<file path="src/rtl/mul_operand_serializer_pkg.sv">
// mul_pkg: FSM state encoding and width constants shared by the operand serializer,
// its bit shifter and the testbench.
package mul_pkg;

  localparam int WIDTH_DEF = 8;
  localparam int PROD_W    = 2 * WIDTH_DEF;

  typedef enum logic [2:0] {
    IDLE,
    CLR,
    SHIFT,
    SETTLE,
    HOLD
  } state_e;

endpackage

</file>
<file path="src/rtl/mul_operand_serializer_if.sv">
// Operand-in / seq_mul / product-out bundle of mul_operand_serializer.
// The master modport is the serializer itself; slave is the surrounding environment.
interface mul_operand_serializer_if #(
  parameter int WIDTH = mul_pkg::WIDTH_DEF
);

  logic               in_valid;
  logic               in_ready;
  logic [WIDTH-1:0]   in_a;
  logic [WIDTH-1:0]   in_b;
  logic [WIDTH-1:0]   mul_out;
  logic               mul_clr;
  logic               bit_out;
  logic               bit_valid;
  logic [2*WIDTH-1:0] prod_in;
  logic               out_valid;
  logic               out_ready;
  logic [2*WIDTH-1:0] out_prod;

  modport master (
    input  in_valid, in_a, in_b, prod_in, out_ready,
    output in_ready, mul_out, mul_clr, bit_out, bit_valid, out_valid, out_prod
  );

  modport slave (
    output in_valid, in_a, in_b, prod_in, out_ready,
    input  in_ready, mul_out, mul_clr, bit_out, bit_valid, out_valid, out_prod
  );

endinterface

</file>
<file path="src/rtl/mul_operand_serializer_bit_shifter.sv">
// mul_bit_shifter: right-shifting multiplier register with a bit counter whose
// last_o flag marks the final serial bit.
module mul_bit_shifter
  import mul_pkg::*;
#(
  parameter int WIDTH = WIDTH_DEF
) (
  input  logic             clk,
  input  logic             reset,
  input  logic             load_i,
  input  logic [WIDTH-1:0] load_data_i,
  input  logic             shift_i,
  input  logic             cnt_en_i,
  output logic             lsb_o,
  output logic             last_o
);

  localparam int CNT_W = $clog2(WIDTH) + 1;

  logic [WIDTH-1:0] shreg_q, shreg_d;
  logic [CNT_W-1:0] cnt_q, cnt_d;

  always_comb begin
    shreg_d = shreg_q;
    cnt_d   = cnt_q;
    if (load_i) begin
      shreg_d = load_data_i;
      cnt_d   = '0;
    end else begin
      if (shift_i) shreg_d = {1'b0, shreg_q[WIDTH-1:1]};
      if (cnt_en_i) cnt_d = cnt_q + CNT_W'(1);
    end
  end

  always_ff @(posedge clk) begin
    if (reset) begin
      shreg_q <= '0;
      cnt_q   <= '0;
    end else begin
      shreg_q <= shreg_d;
      cnt_q   <= cnt_d;
    end
  end

  assign lsb_o  = shreg_q[0];
  assign last_o = (cnt_q == CNT_W'(WIDTH - 1));

endmodule

</file>
<file path="src/rtl/mul_operand_serializer.sv">
// Feeds seq_mul: holds the multiplicand, pulses clear, streams the multiplier LSB first,
// then captures the product. Optional macro: MUL_OPERAND_SERIALIZER_ZERO_BYPASS_EN.
module mul_operand_serializer
  import mul_pkg::*;
#(
  parameter int WIDTH = WIDTH_DEF
) (
  input  logic                     clk,
  input  logic                     reset,
  mul_operand_serializer_if.master bus
);

  state_e state_q, state_d;

  logic [WIDTH-1:0]   mul_out_q, mul_out_d;
  logic               mul_clr_q, mul_clr_d;
  logic               bit_out_q, bit_out_d;
  logic               bit_valid_q, bit_valid_d;
  logic               out_valid_q, out_valid_d;
  logic [2*WIDTH-1:0] out_prod_q, out_prod_d;

  logic accept;
  logic zero_op;
  logic shift_lsb;
  logic shift_last;

  assign accept = (state_q == IDLE) && bus.in_valid;

`ifdef MUL_OPERAND_SERIALIZER_ZERO_BYPASS_EN
  assign zero_op = (bus.in_a == '0) || (bus.in_b == '0);
`else
  assign zero_op = 1'b0;
`endif

  mul_bit_shifter #(
    .WIDTH (WIDTH)
  ) u_shifter (
    .clk         (clk),
    .reset       (reset),
    .load_i      (accept),
    .load_data_i (bus.in_b),
    .shift_i     (state_d == SHIFT),
    .cnt_en_i    (state_q == SHIFT),
    .lsb_o       (shift_lsb),
    .last_o      (shift_last)
  );

  // Registered outputs are derived from the next state so they line up with it.
  always_comb begin
    state_d     = state_q;
    mul_out_d   = mul_out_q;
    out_prod_d  = out_prod_q;
    case (state_q)
      IDLE:    if (accept) state_d = zero_op ? HOLD : CLR;
      CLR:     state_d = SHIFT;
      SHIFT:   if (shift_last) state_d = SETTLE;
      SETTLE:  state_d = HOLD;
      HOLD:    if (bus.out_ready) state_d = IDLE;
      default: state_d = IDLE;
    endcase

    if (accept) mul_out_d = bus.in_a;
    if (state_q == SETTLE) out_prod_d = bus.prod_in;
    if (accept && zero_op) out_prod_d = '0;

    mul_clr_d   = (state_d == CLR);
    bit_valid_d = (state_d == SHIFT);
    bit_out_d   = (state_d == SHIFT) ? shift_lsb : 1'b0;
    out_valid_d = (state_d == HOLD);
  end

  always_ff @(posedge clk) begin
    if (reset) begin
      state_q     <= IDLE;
      mul_out_q   <= '0;
      mul_clr_q   <= 1'b0;
      bit_out_q   <= 1'b0;
      bit_valid_q <= 1'b0;
      out_valid_q <= 1'b0;
      out_prod_q  <= '0;
    end else begin
      state_q     <= state_d;
      mul_out_q   <= mul_out_d;
      mul_clr_q   <= mul_clr_d;
      bit_out_q   <= bit_out_d;
      bit_valid_q <= bit_valid_d;
      out_valid_q <= out_valid_d;
      out_prod_q  <= out_prod_d;
    end
  end

  assign bus.in_ready  = (state_q == IDLE);
  assign bus.mul_out   = mul_out_q;
  assign bus.mul_clr   = mul_clr_q;
  assign bus.bit_out   = bit_out_q;
  assign bus.bit_valid = bit_valid_q;
  assign bus.out_valid = out_valid_q;
  assign bus.out_prod  = out_prod_q;

endmodule

</file>
<file path="src/flat_wrapper.sv">
// flat-port wrapper written by rule: the top's interface ports become plain ports
module mul_operand_serializer_flat import mul_pkg::*;
#(
  parameter int WIDTH = WIDTH_DEF
)
  (clk, reset, bus_in_valid, bus_in_a, bus_in_b, bus_prod_in, bus_out_ready, bus_in_ready, bus_mul_out, bus_mul_clr, bus_bit_out, bus_bit_valid, bus_out_valid, bus_out_prod);
  mul_operand_serializer_if #(.WIDTH(WIDTH)) bus_i ();
  input  logic clk;
  input  logic reset;
  input wire logic [$bits(bus_i.in_valid)-1:0] bus_in_valid;
  input wire logic [$bits(bus_i.in_a)-1:0] bus_in_a;
  input wire logic [$bits(bus_i.in_b)-1:0] bus_in_b;
  input wire logic [$bits(bus_i.prod_in)-1:0] bus_prod_in;
  input wire logic [$bits(bus_i.out_ready)-1:0] bus_out_ready;
  output wire logic [$bits(bus_i.in_ready)-1:0] bus_in_ready;
  output wire logic [$bits(bus_i.mul_out)-1:0] bus_mul_out;
  output wire logic [$bits(bus_i.mul_clr)-1:0] bus_mul_clr;
  output wire logic [$bits(bus_i.bit_out)-1:0] bus_bit_out;
  output wire logic [$bits(bus_i.bit_valid)-1:0] bus_bit_valid;
  output wire logic [$bits(bus_i.out_valid)-1:0] bus_out_valid;
  output wire logic [$bits(bus_i.out_prod)-1:0] bus_out_prod;
  assign bus_i.in_valid = bus_in_valid;
  assign bus_i.in_a = bus_in_a;
  assign bus_i.in_b = bus_in_b;
  assign bus_i.prod_in = bus_prod_in;
  assign bus_i.out_ready = bus_out_ready;
  assign bus_in_ready = bus_i.in_ready;
  assign bus_mul_out = bus_i.mul_out;
  assign bus_mul_clr = bus_i.mul_clr;
  assign bus_bit_out = bus_i.bit_out;
  assign bus_bit_valid = bus_i.bit_valid;
  assign bus_out_valid = bus_i.out_valid;
  assign bus_out_prod = bus_i.out_prod;
  mul_operand_serializer #(.WIDTH(WIDTH)) u_core (.clk(clk), .reset(reset), .bus(bus_i));
endmodule
</file>
<file path="config.mk">
export PLATFORM = ihp-sg13g2
export DESIGN_NAME = mul_operand_serializer_flat
export DESIGN_NICKNAME = d
export VERILOG_FILES = /design/src/rtl/mul_operand_serializer_pkg.sv /design/src/rtl/mul_operand_serializer_if.sv /design/src/rtl/mul_operand_serializer_bit_shifter.sv /design/src/rtl/mul_operand_serializer.sv /design/src/flat_wrapper.sv
export SDC_FILE = /design/constraint.sdc
export NUM_CORES = 1
export LEC_CHECK = 0
export BUFFER_PORTS_ARGS = -buffer_cell sg13g2_buf_2
export CAP_MARGIN = 20
export CORE_UTILIZATION = 57
export DETAILED_ROUTE_END_ITERATION = 8
export GPL_TIMING_DRIVEN = 0
export PLACE_DENSITY = 0.95
export SLEW_MARGIN = 20
export SYNTH_ARGS = -nofsm -noshare
export SYNTH_HDL_FRONTEND = slang
export SYNTH_SLANG_ARGS = --single-unit
</file>
<file path="constraint.sdc">
create_clock -name clk -period 2.6 [get_ports clk]
set_clock_uncertainty 0.15 [all_clocks]
set_input_delay 0.13 -clock clk [delete_from_list [all_inputs] [get_ports clk]]
set_output_delay 0.13 -clock clk [all_outputs]
set_load 0.005 [all_outputs]
</file>
==> results of run 1 <==
-- sequential cells by signal, summed over array words and instances (netlist names) --
signal / flops
u_core.bus.out_valid: 1
u_core.bus.bit_valid: 1
u_core.u_shifter.shreg_q: 8
u_core.bus.bit_out: 1
u_core.u_shifter.cnt_q: 4
u_core.bus.mul_out: 8
u_core.state_q: 2
u_core.bus.out_prod: 16
u_core.bus.mul_clr: 1
-- placed cells by master (no fill, tap or decap), types with 2 or more instances in the layout --
cell,count
sg13g2_nor4_1,3
sg13g2_and2_1,3
sg13g2_nor2b_2,2
sg13g2_nor3_2,2
sg13g2_buf_2,67
sg13g2_a221oi_1,7
sg13g2_buf_1,23
sg13g2_buf_16,2
sg13g2_a21oi_1,27
sg13g2_nor2_1,14
sg13g2_dfrbpq_1,42
sg13g2_buf_8,6
sg13g2_a22oi_1,9
sg13g2_o21ai_1,11
sg13g2_tiehi,42
sg13g2_buf_4,10
sg13g2_nand2b_1,8
sg13g2_nand3_1,8
sg13g2_mux2_1,7
sg13g2_nand2_1,52
sg13g2_nor3_1,5
sg13g2_dlygate4sd3_1,32
sg13g2_inv_1,17
-- metrics by stage --
| stage | hold slack (ns) | instance area, µm² | total power [mW] | setup slack, ns |
|---|---|---|---|---|
| 6_report | 0.0157 | 5700 | 1.40 | 1.02 |
| 5_1_grt | 0.0255 | 5700 | 1.45 | 0.901 |
| 4_1_cts | 0.00159 | 5700 | 1.40 | 1.04 |
| 3_5_place_dp | 0.142 | 5020 | 1.09 | 1.07 |
| 3_3_place_gp | 0.136 | 4900 | 1.08 | 1.47 |
| 2_1_floorplan | 0.0858 | 4330 | 1.03 | 1.53 |
-- timing repair --
item,CTS,global route
hold endpoints to repair,32,0
hold buffers,32,0
setup buffers,0,0
-- how the worst min path moves through the flow --
| stage | to |
|---|---|
| finish | u_core.u_shifter.shreg_q[7] |
| global route | u_core.u_shifter.shreg_q[7] |
| CTS | u_core.bus.bit_out |
| detailed placement | u_core.bus.mul_out[3] |
| global placement | u_core.bus.mul_out[1] |
| floorplan | u_core.bus.mul_out[0] |
-- report_power, final --
part           internal (mW)  switching (mW)
sequential             0.912          0.0151
combinational          0.101          0.0880
clock                  0.134           0.150
-- cell families after synthesis --
group / Yosys count / synth area share (%)
simple gates: 103 / 21.2
compound gates: 55 / 13.8
flops: 42 / 51.0
buf+inv: 31 / 9.77
mux: 8 / 3.65
xor+xnor: 1 / 0.360
other cells: 1 / 0.180
-- worst register-to-register path, delay by kind of cell, from the launching register on --
family	cells	stage delay (ns)
simple gates	3	0.44
compound gates	1	0.12
buf+inv	4	0.53
flops	1	0.22
-- area by class of cell --
cell class	count	area share (%)
flip-flops and latches	42	36.1
multi-input cells	167	27.6
repair buffers	111	21.2
plain buffers	20	5.85
tie cells	42	5.35
clock buffers	9	2.29
inverters	11	1.05
clock inverters	6	0.573
-- metal layers --
layer | vias up | wire, µm
Metal5 | - | 0
Metal4 | 0 | 656
Metal3 | 108 | 3900
Metal2 | 1036 | 5300
Metal1 | 1140 | -
==> flow_metrics.py, run 1 <==
metrics = {
    "grt": {
        "gr-total-overflow": 0,
        "grt_pass1_wl_mm": 15.7,
        "grt.metal3_usage_pct": 13.5,
        "gr-usage-metal4_pct": 0,
        "global_route.usage.total_pct": 10.0,
        "globalRoutemetal2Util_pct": 28.5,
        "grt_peak_use_layer": "Metal2",
        "antenna_found_initial": 0,
        "via_count_of_the_first_global_routing_pass": 2236,
        "grt_start_max_net_pins": 9,
    },
    "place": {
        "post-dp-hpwl_mm": 6.43,
        "gp_routability_congestion": 0.482,
        "number_of_placed_instances_taps_included": 361,
        "buffer_ports.inserted": 63,
    },
    "die": {
        "rows": 21,
        "io_pins": 65,
        "floorplan.die.height_um": 119,
        "taps": 0,
        "floorplan_die_width_um": 119,
        "dieArea_um2": 14200,
        "core-area_um2": 6630,
        "initial_core_util_pct": 60.8,
    },
    "sta": {
        "drv_fanout": 0,
        "post_route_setup_tns_ns": 0,
        "finalHoldViolCount": 0,
        "fmax_mhz": 632,
        "worstMarginPinSlew_ns": 0.270,
        "number_of_failing_setup_endpoints_in_the_final_timing_report": 0,
        "post_route_fraction_of_the_period_consumed_by_the_critical_path_pct": 60.8,
        "slew_violations": 0,
        "rsz0062_at_grt": "no",
        "timing.slew.headroom_pct": 89.2,
        "fin_crit_ns": 1.58,
    },
    "worst_setup_path": {
        "cp_slowest_stage_delay_ns": 0.23,
        "element_type_at_the_critical_path_end": "flip-flop",
        "crit_family": "buffers and inverters",
        "buf_inv_on_cp": 4,
        "r2r_cells": 8,
        "worstPathCellList": "buf_16, buf_1, nor2_2, buf_8, buf_1, nand2_1, o21ai_1, nor2b_1",
        "timing.critical_path.arrival_ns": 1.53,
        "criticalPathCategory": "flip-flop to flip-flop",
        "crit_cells": 8,
        "cp_slowest_cell": "sg13g2_nor2_2",
        "regToRegSetupSlack_ns": 1.02,
        "cp-endpoint": "u_core.state_q[0]",
        "required_ns": 2.55,
        "regToRegStartpoint": "u_core.bus.out_valid",
        "worstPathMaxFanout": 8,
        "critPathMostFrequentCell": "sg13g2_buf_1",
        "worst_setup_path_start_kind": "flip-flop",
        "worstReg2RegEnd": "u_core.state_q[0]",
        "worstSetupStartpoint": "u_core.bus.out_valid",
    },
    "routing": {
        "routed-via-count": 2284,
        "wire_per_inst_um": 24.2,
        "vias_per_cell": 5.60,
        "detail_route.drc_violations": 0,
        "firstDrtPassIters": 4,
        "dr.first_iter.drc_count": 176,
        "routed_wirelength_mm": 9.86,
        "antenna_left": 0,
    },
    "flow_run": {
        "drv.max_cap_violation_count": 0,
    },
    "clocking": {
        "cts-buffers-inserted": 9,
        "cts_clock_pin_slew_for_the_worst_setup_and_hold_paths_ns": 0.04,
        "clockBufferDepth": 2,
        "cts_tree": "built",
        "clkSinkCount": 42,
        "htreeDepth": 3,
        "cts_resized": 0,
        "clk-insertion-delay-late_ns": 0.22,
        "cts-root-buf": "sg13g2_buf_4",
    },
    "finish": {
        "postLayoutCoreUtil_pct": 86.0,
        "fillers": 229,
        "areaGrowthSynthToFinish_pct": 41.4,
        "final_nets": 440,
        "num_antenna_cells": 0,
        "multi_input_area_um2": 1570,
        "drive_above_1_share_pct": 22.5,
        "layoutNonFillerInstCount": 408,
        "seq_area_um2": 2060,
    },
    "pwr": {
        "power_per_cell_area_nw_per_um2": 246,
        "p_leak_nw": 107,
        "worst_ir_drop_vdd_mv": 2.47,
    },
    "worst_hold_path": {
        "holdCritStartpoint": "bus_in_b[7]",
        "hold_path_class": "input pin to flip-flop",
        "min_delay_path_depth": 4,
    },
    "logic_synthesis": {
        "yosysTopAreaCellShare_pct": 51.0,
        "syn-cell-area_um2": 4030,
        "synthTopCellsByCount": "sg13g2_nand2_1, sg13g2_dfrbpq_1, sg13g2_a21oi_1",
        "synth_seq_cells": 42,
        "synth.largest_area_cell": "sg13g2_dfrbpq_1",
        "synthFlopType": "sg13g2_dfrbpq_1",
        "yosys.cell_types.count": 31,
        "post_synth.cell_area_avg_um2": 16.7,
        "synth-warning-count": 1,
        "synthMostInstantiatedCell": "sg13g2_nand2_1",
        "synth.area.top_cells": "sg13g2_dfrbpq_1, sg13g2_nand2_1, sg13g2_a21oi_1, sg13g2_buf_8, sg13g2_mux2_1",
        "synth_seq_area_share_pct": 51.0,
        "synthesis.instances": 241,
    },
    "outcome": {
        "run_status": "completed",
    },
}
Note: power is estimated with default switching activity, not from simulation.
==> inputs of run 2 (changes only) <==
--- a/config.mk
+++ b/config.mk
@@ -7,10 +7,10 @@
 export LEC_CHECK = 0
 export BUFFER_PORTS_ARGS = -buffer_cell sg13g2_buf_2
 export CAP_MARGIN = 20
-export CORE_UTILIZATION = 57
+export CORE_UTILIZATION = 48
 export DETAILED_ROUTE_END_ITERATION = 8
 export GPL_TIMING_DRIVEN = 0
-export PLACE_DENSITY = 0.95
+export PLACE_DENSITY = 0.87
 export SLEW_MARGIN = 20
 export SYNTH_ARGS = -nofsm -noshare
 export SYNTH_HDL_FRONTEND = slang
==> constraint.sdc (replaced) <==
create_clock -name clk -period 1.45 [get_ports clk]
set_clock_uncertainty 0.15 [all_clocks]
set_input_delay 0.0725 -clock clk [delete_from_list [all_inputs] [get_ports clk]]
set_output_delay 0.0725 -clock clk [all_outputs]
set_load 0.005 [all_outputs]
==> run 2 against run 1 <==
Effect of this change:
- fmax increased by 16%
- power increased by 81%
- global-route usage decreased by 1.8 points
- critical endpoint is now u_core.bus.mul_out[4]
- largest power group unchanged
==> flow_metrics.py, run 2 (same netlist as run 1, synthesis figures left out) <==
metrics = {
    "outcome": {
        "run_status": "completed",
    },
    "place": {
        "buffer_ports.inserted": 63,
        "pre_cts_ws_ns": -0.0748,
        "post-dp-hpwl_mm": 6.42,
        "number_of_placed_instances_taps_included": 361,
        "post_dp_cell_area_um2": 5020,
        "gp_routability_congestion": 0.487,
    },
    "die": {
        "io_pins": 65,
        "taps": 0,
        "core-area_um2": 7930,
        "initial_core_util_pct": 50.8,
        "rows": 23,
        "dieArea_um2": 16000,
        "floorplan_die_width_um": 127,
        "floorplan.die.height_um": 127,
    },
    "routing": {
        "routed-via-count": 2176,
        "dr.first_iter.drc_count": 127,
        "detail_route.drc_violations": 0,
        "wire_per_inst_um": 22.5,
        "routed_wirelength_mm": 9.33,
        "vias_per_cell": 5.26,
        "firstDrtPassIters": 4,
        "antenna_left": 0,
    },
    "worst_setup_path": {
        "cp_slowest_cell": "sg13g2_dfrbpq_1",
        "worstPathMaxFanout": 8,
        "worstReg2RegEnd": "u_core.bus.mul_out[4]",
        "critPathMostFrequentCell": "sg13g2_buf_16",
        "r2r_cells": 9,
        "element_type_at_the_critical_path_end": "flip-flop",
        "worst_setup_path_start_kind": "flip-flop",
        "regToRegStartpoint": "u_core.bus.out_valid",
        "worstPathCellList": "buf_16, buf_2, nor3_2, and2_2, buf_8, buf_16, buf_4, nand2_1, a21oi_1",
        "timing.critical_path.arrival_ns": 1.32,
        "criticalPathCategory": "flip-flop to flip-flop",
        "cp_slowest_stage_delay_ns": 0.21,
        "required_ns": 1.40,
        "regToRegSetupSlack_ns": 0.08,
    },
    "worst_hold_path": {
        "min_delay_path_depth": 2,
        "holdCritStartpoint": "u_core.bus.mul_out[0]",
        "hold_path_class": "flip-flop to flip-flop",
        "timing.hold.worst_endpoint": "u_core.bus.mul_out[0]",
    },
    "sta": {
        "worstMarginPinSlew_ns": 0.271,
        "post_route_setup_tns_ns": 0,
        "fin_crit_ns": 1.37,
        "fmax_mhz": 732,
        "finalHoldViolCount": 0,
        "setup_ws_ns": 0.0839,
        "drv_fanout": 0,
        "timing.slew.headroom_pct": 89.2,
        "post_route_fraction_of_the_period_consumed_by_the_critical_path_pct": 94.2,
        "number_of_failing_setup_endpoints_in_the_final_timing_report": 0,
        "slew_violations": 0,
        "whs_ns": 0.145,
    },
    "finish": {
        "drive_above_1_share_pct": 24.2,
        "layout.cells.most_common_list": "sg13g2_buf_2, sg13g2_nand2_1, sg13g2_dfrbpq_1, sg13g2_tiehi, sg13g2_dlygate4sd3_1",
        "num_antenna_cells": 0,
        "largest_register_ffs": 16,
        "final_area_um2": 5800,
        "final_common_cell": "sg13g2_buf_2",
        "areaGrowthSynthToFinish_pct": 43.9,
        "postLayoutCoreUtil_pct": 73.2,
        "layoutNonFillerInstCount": 414,
        "final_nets": 446,
    },
    "clocking": {
        "htreeDepth": 3,
        "cts_clock_pin_slew_for_the_worst_setup_and_hold_paths_ns": 0.04,
        "cts-buffers-inserted": 9,
        "clk-insertion-delay-late_ns": 0.23,
        "cts-root-buf": "sg13g2_buf_4",
        "clkSinkCount": 42,
        "cts_tree": "built",
        "clockBufferDepth": 2,
    },
    "grt": {
        "via_count_of_the_first_global_routing_pass": 2212,
        "grt_start_max_net_pins": 9,
        "global_route.usage.total_pct": 8.21,
        "grt_pass1_wl_mm": 14.6,
        "antenna_found_initial": 0,
        "gr-total-overflow": 0,
    },
    "flow_run": {
        "drv.max_cap_violation_count": 0,
    },
    "pwr": {
        "finalPower_mw": 2.53,
        "worst_ir_drop_vdd_mv": 3.79,
        "power_per_cell_area_nw_per_um2": 436,
        "p_leak_nw": 178,
    },
}
[run 2: how the worst max path moves through the flow]
stage          slack, ns  cells past startpoint                 start                    end
2_1_floorplan       0.38                      7  u_core.bus.out_valid  u_core.bus.mul_out[4]
3_3_place_gp        0.30                      6  u_core.bus.out_valid      u_core.state_q[0]
3_5_place_dp       -0.07                      9  u_core.bus.out_valid  u_core.bus.mul_out[4]
4_1_cts             0.02                      9  u_core.bus.out_valid  u_core.bus.mul_out[4]
5_1_grt           -0.008                      9  u_core.bus.out_valid  u_core.bus.mul_out[5]
6_report            0.08                      9  u_core.bus.out_valid  u_core.bus.mul_out[4]
[run 2: layout make-up]
class | instances | area, µm²
clock buffer | 9 | 131
buffer | 20 | 334
fill | 358 | 2130
inverter | 11 | 59.9
tie | 42 | 305
multi-input combinational | 167 | 1590
clock inverter | 6 | 32.7
timing repair buffer | 117 | 1300
sequential | 42 | 2060
[run 2: power breakdown]
group          internal (mW)  switching [mW]
clock network          0.241           0.281
registers               1.63          0.0269
logic                  0.191           0.156
total                   2.07           0.464
[run 2: worst max-delay path, delay by kind of cell, from the launching register on]
family | cells | cell delay (ns)
buffers and inverters | 5 | 0.48
DFF | 1 | 0.21
AOI/OAI and AO/OA | 1 | 0.06
and+or+nand+nor | 3 | 0.33
[run 2: repair_timing]
| action | 4_1_cts | 5_1_grt |
|---|---|---|
| hold endpoints to repair | 34 | 0 |
| endpoints found under the setup margin | 13 | 11 |
| hold buffers | 35 | 0 |
| pin swaps | 1 | 1 |
| setup buffers | 1 | 2 |
| gates resized for setup | 2 | 6 |
[run 2: metal layers]
metal   up-vias  wire, µm  track usage, %  share of wire (%)
Metal2      955      5070            21.4                 54
Metal4        0       388           0.148                4.2
Metal5        -         0               0                  0
Metal3       69      3870            12.4                 41
Metal1     1152         -               -                  -
==> inputs of run 3 (changes only) <==
--- a/config.mk
+++ b/config.mk
@@ -7,7 +7,9 @@
 export LEC_CHECK = 0
 export BUFFER_PORTS_ARGS = -buffer_cell sg13g2_buf_2
 export CAP_MARGIN = 20
-export CORE_UTILIZATION = 48
+export CELL_PAD_IN_SITES_DETAIL_PLACEMENT = 1
+export CELL_PAD_IN_SITES_GLOBAL_PLACEMENT = 2
+export CORE_UTILIZATION = 31
 export DETAILED_ROUTE_END_ITERATION = 8
 export GPL_TIMING_DRIVEN = 0
 export PLACE_DENSITY = 0.87
==> run 3 against run 2 <==
Effect of this change:
- utilization shrank 27 points
- non-clock buffer count is the same
- hold slack gained 0.0032 ns
- register-to-register slack is essentially flat
- cell count is the same
- clock power is essentially flat
- sequential power is essentially flat
- combinational power grew 2%
- first-iteration DRC count shrank 37%
- routed wire length grew 2.4%
- critical path type unchanged
- largest power group unchanged
==> flow_metrics.py, run 3 (same netlist as run 1, synthesis figures left out) <==
metrics = {
    "sta": {
        "rsz0062_at_grt": "no",
        "worstMarginPinSlew_ns": 0.241,
        "slew_violations": 0,
        "finalHoldViolCount": 0,
        "timing.slew.headroom_pct": 90.4,
        "drv_fanout": 0,
        "fmax_mhz": 739,
        "fin_crit_ns": 1.35,
        "number_of_failing_setup_endpoints_in_the_final_timing_report": 0,
        "post_route_fraction_of_the_period_consumed_by_the_critical_path_pct": 93.3,
        "whs_ns": 0.148,
    },
    "pwr": {
        "pwr-share-comb_pct": 13.9,
        "worst_ir_drop_vdd_mv": 13.0,
        "internal_power_mw": 2.07,
        "net-switching-power_mw": 0.467,
        "power_frac_seq_pct": 65.4,
        "swShare_pct": 18.4,
        "finalPower_mw": 2.54,
        "power_per_cell_area_nw_per_um2": 437,
        "share_clk_of_total_power_pct": 20.6,
        "p_leak_nw": 419,
    },
    "finish": {
        "areaGrowthSynthToFinish_pct": 44.0,
        "postLayoutCoreUtil_pct": 46.5,
        "layout.cells.most_common_list": "sg13g2_buf_2, sg13g2_nand2_1, sg13g2_tiehi, sg13g2_dfrbpq_1, sg13g2_dlygate4sd3_1",
        "fillers": 882,
        "drive_above_1_share_pct": 23.7,
        "largest_register_ffs": 16,
        "layoutNonFillerInstCount": 414,
        "num_antenna_cells": 0,
        "final_nets": 446,
        "final_common_cell": "sg13g2_buf_2",
    },
    "grt": {
        "grt_start_max_net_pins": 9,
        "grt_pass1_wl_mm": 15.1,
        "global_route.usage.total_pct": 6.09,
        "antenna_found_initial": 0,
        "gr-total-overflow": 0,
        "via_count_of_the_first_global_routing_pass": 2333,
    },
    "worst_setup_path": {
        "worstPathMaxFanout": 8,
        "element_type_at_the_critical_path_end": "flip-flop",
        "critPathMostFrequentCell": "sg13g2_buf_16",
        "required_ns": 1.40,
        "worstPathCellList": "buf_16, buf_2, nor3_2, and2_1, buf_8, buf_16, buf_4, nand2_1, a21oi_1",
        "timing.critical_path.arrival_ns": 1.31,
        "worst_setup_path_start_kind": "flip-flop",
        "cp_slowest_cell": "sg13g2_dfrbpq_2",
        "cp_slowest_stage_delay_ns": 0.21,
        "criticalPathCategory": "flip-flop to flip-flop",
        "crit_family": "buffers and inverters",
        "buf_inv_on_cp": 5,
    },
    "die": {
        "core-area_um2": 12500,
        "taps": 0,
        "dieArea_um2": 22200,
        "rows": 29,
        "floorplan.die.height_um": 149,
        "floorplan_die_width_um": 149,
        "initial_core_util_pct": 32.3,
        "io_pins": 65,
    },
    "place": {
        "gp_routability_congestion": 0.471,
        "number_of_placed_instances_taps_included": 361,
        "post-dp-hpwl_mm": 7.08,
        "buffer_ports.inserted": 63,
    },
    "worst_hold_path": {
        "hold_path_class": "flip-flop to flip-flop",
    },
    "clocking": {
        "cts-buffers-inserted": 9,
        "clkSinkCount": 42,
        "htreeDepth": 3,
        "clk-insertion-delay-late_ns": 0.23,
        "clockBufferDepth": 2,
        "cts-root-buf": "sg13g2_buf_4",
        "cts_clock_pin_slew_for_the_worst_setup_and_hold_paths_ns": 0.05,
        "cts_tree": "built",
    },
    "routing": {
        "dr.first_iter.drc_count": 80,
        "vias_per_cell": 5.00,
        "antenna_left": 0,
        "routed_wirelength_mm": 9.55,
        "wire_per_inst_um": 23.1,
        "firstDrtPassIters": 4,
        "routed-via-count": 2071,
        "detail_route.drc_violations": 0,
    },
    "outcome": {
        "run_status": "completed",
    },
    "flow_run": {
        "drv.max_cap_violation_count": 0,
    },
}
## run 3: metrics by stage
stage	setup slack, ns	instance area (µm²)	TNS (ns)
global route	0.00182	5800	0
detailed placement	-0.118	5020	-1.23
CTS	0.00909	5760	0
floorplan	0.385	4330	0
global placement	0.271	4900	0
finish	0.0966	5800	0
## run 3: layer usage
layer / wire (µm) / GRT usage, % / vias up
Metal3: 4190 / 9.65 / 2
Metal4: 10 / 0 / 0
Metal2: 5360 / 15.3 / 918
Metal5: 0 / 0 / -
Metal1: - / - / 1151
## run 3: power by group through the flow
stage	sequential, mW	combinational (mW)	clock, mW
global route	1.66	0.396	0.597
detailed placement	1.68	0.284	0
CTS	1.66	0.345	0.551
global placement	1.68	0.267	0
floorplan	1.68	0.173	0
finish	1.66	0.353	0.524
## run 3: worst paths after layout
check	cells past startpoint	slack, ns	end	start
worst max-delay path	9	0.1	u_core.bus.mul_out[5]	u_core.bus.out_valid
worst min register to register	2	0.15	u_core.bus.bit_out	u_core.u_shifter.shreg_q[0]
worst min-delay path	2	0.15	u_core.bus.bit_out	u_core.u_shifter.shreg_q[0]
worst max register to register	9	0.1	u_core.bus.mul_out[5]	u_core.bus.out_valid
## run 3: final cells by class
type	count	area [µm²]	share of cell area, %
Multi-Input combinational cell	167	1570	27.1
Buffer	20	334	5.75
Clock buffer	9	131	2.25
Tie cell	42	305	5.25
Clock inverter	6	32.7	0.563
Inverter	11	59.9	1.03
Timing Repair Buffer	117	1310	22.6
Sequential cell	42	2060	35.5
## run 3: worst register-to-register path, delay by kind of cell (launching register included)
kind / cells / stage delay, ns
AOI/OAI and AO/OA: 1 / 0.06
buffers and inverters: 5 / 0.49
DFF: 1 / 0.21
and+or+nand+nor: 3 / 0.33
## run 3: repair_timing
item | in CTS | in global routing
hold buffers | 35 | 0
hold endpoints to repair | 34 | 0
setup buffers | 1 | 2
setup endpoints to repair | 13 | 17
pin swaps | 1 | 2
cloned | 0 | 0
resized for setup | 2 | 4
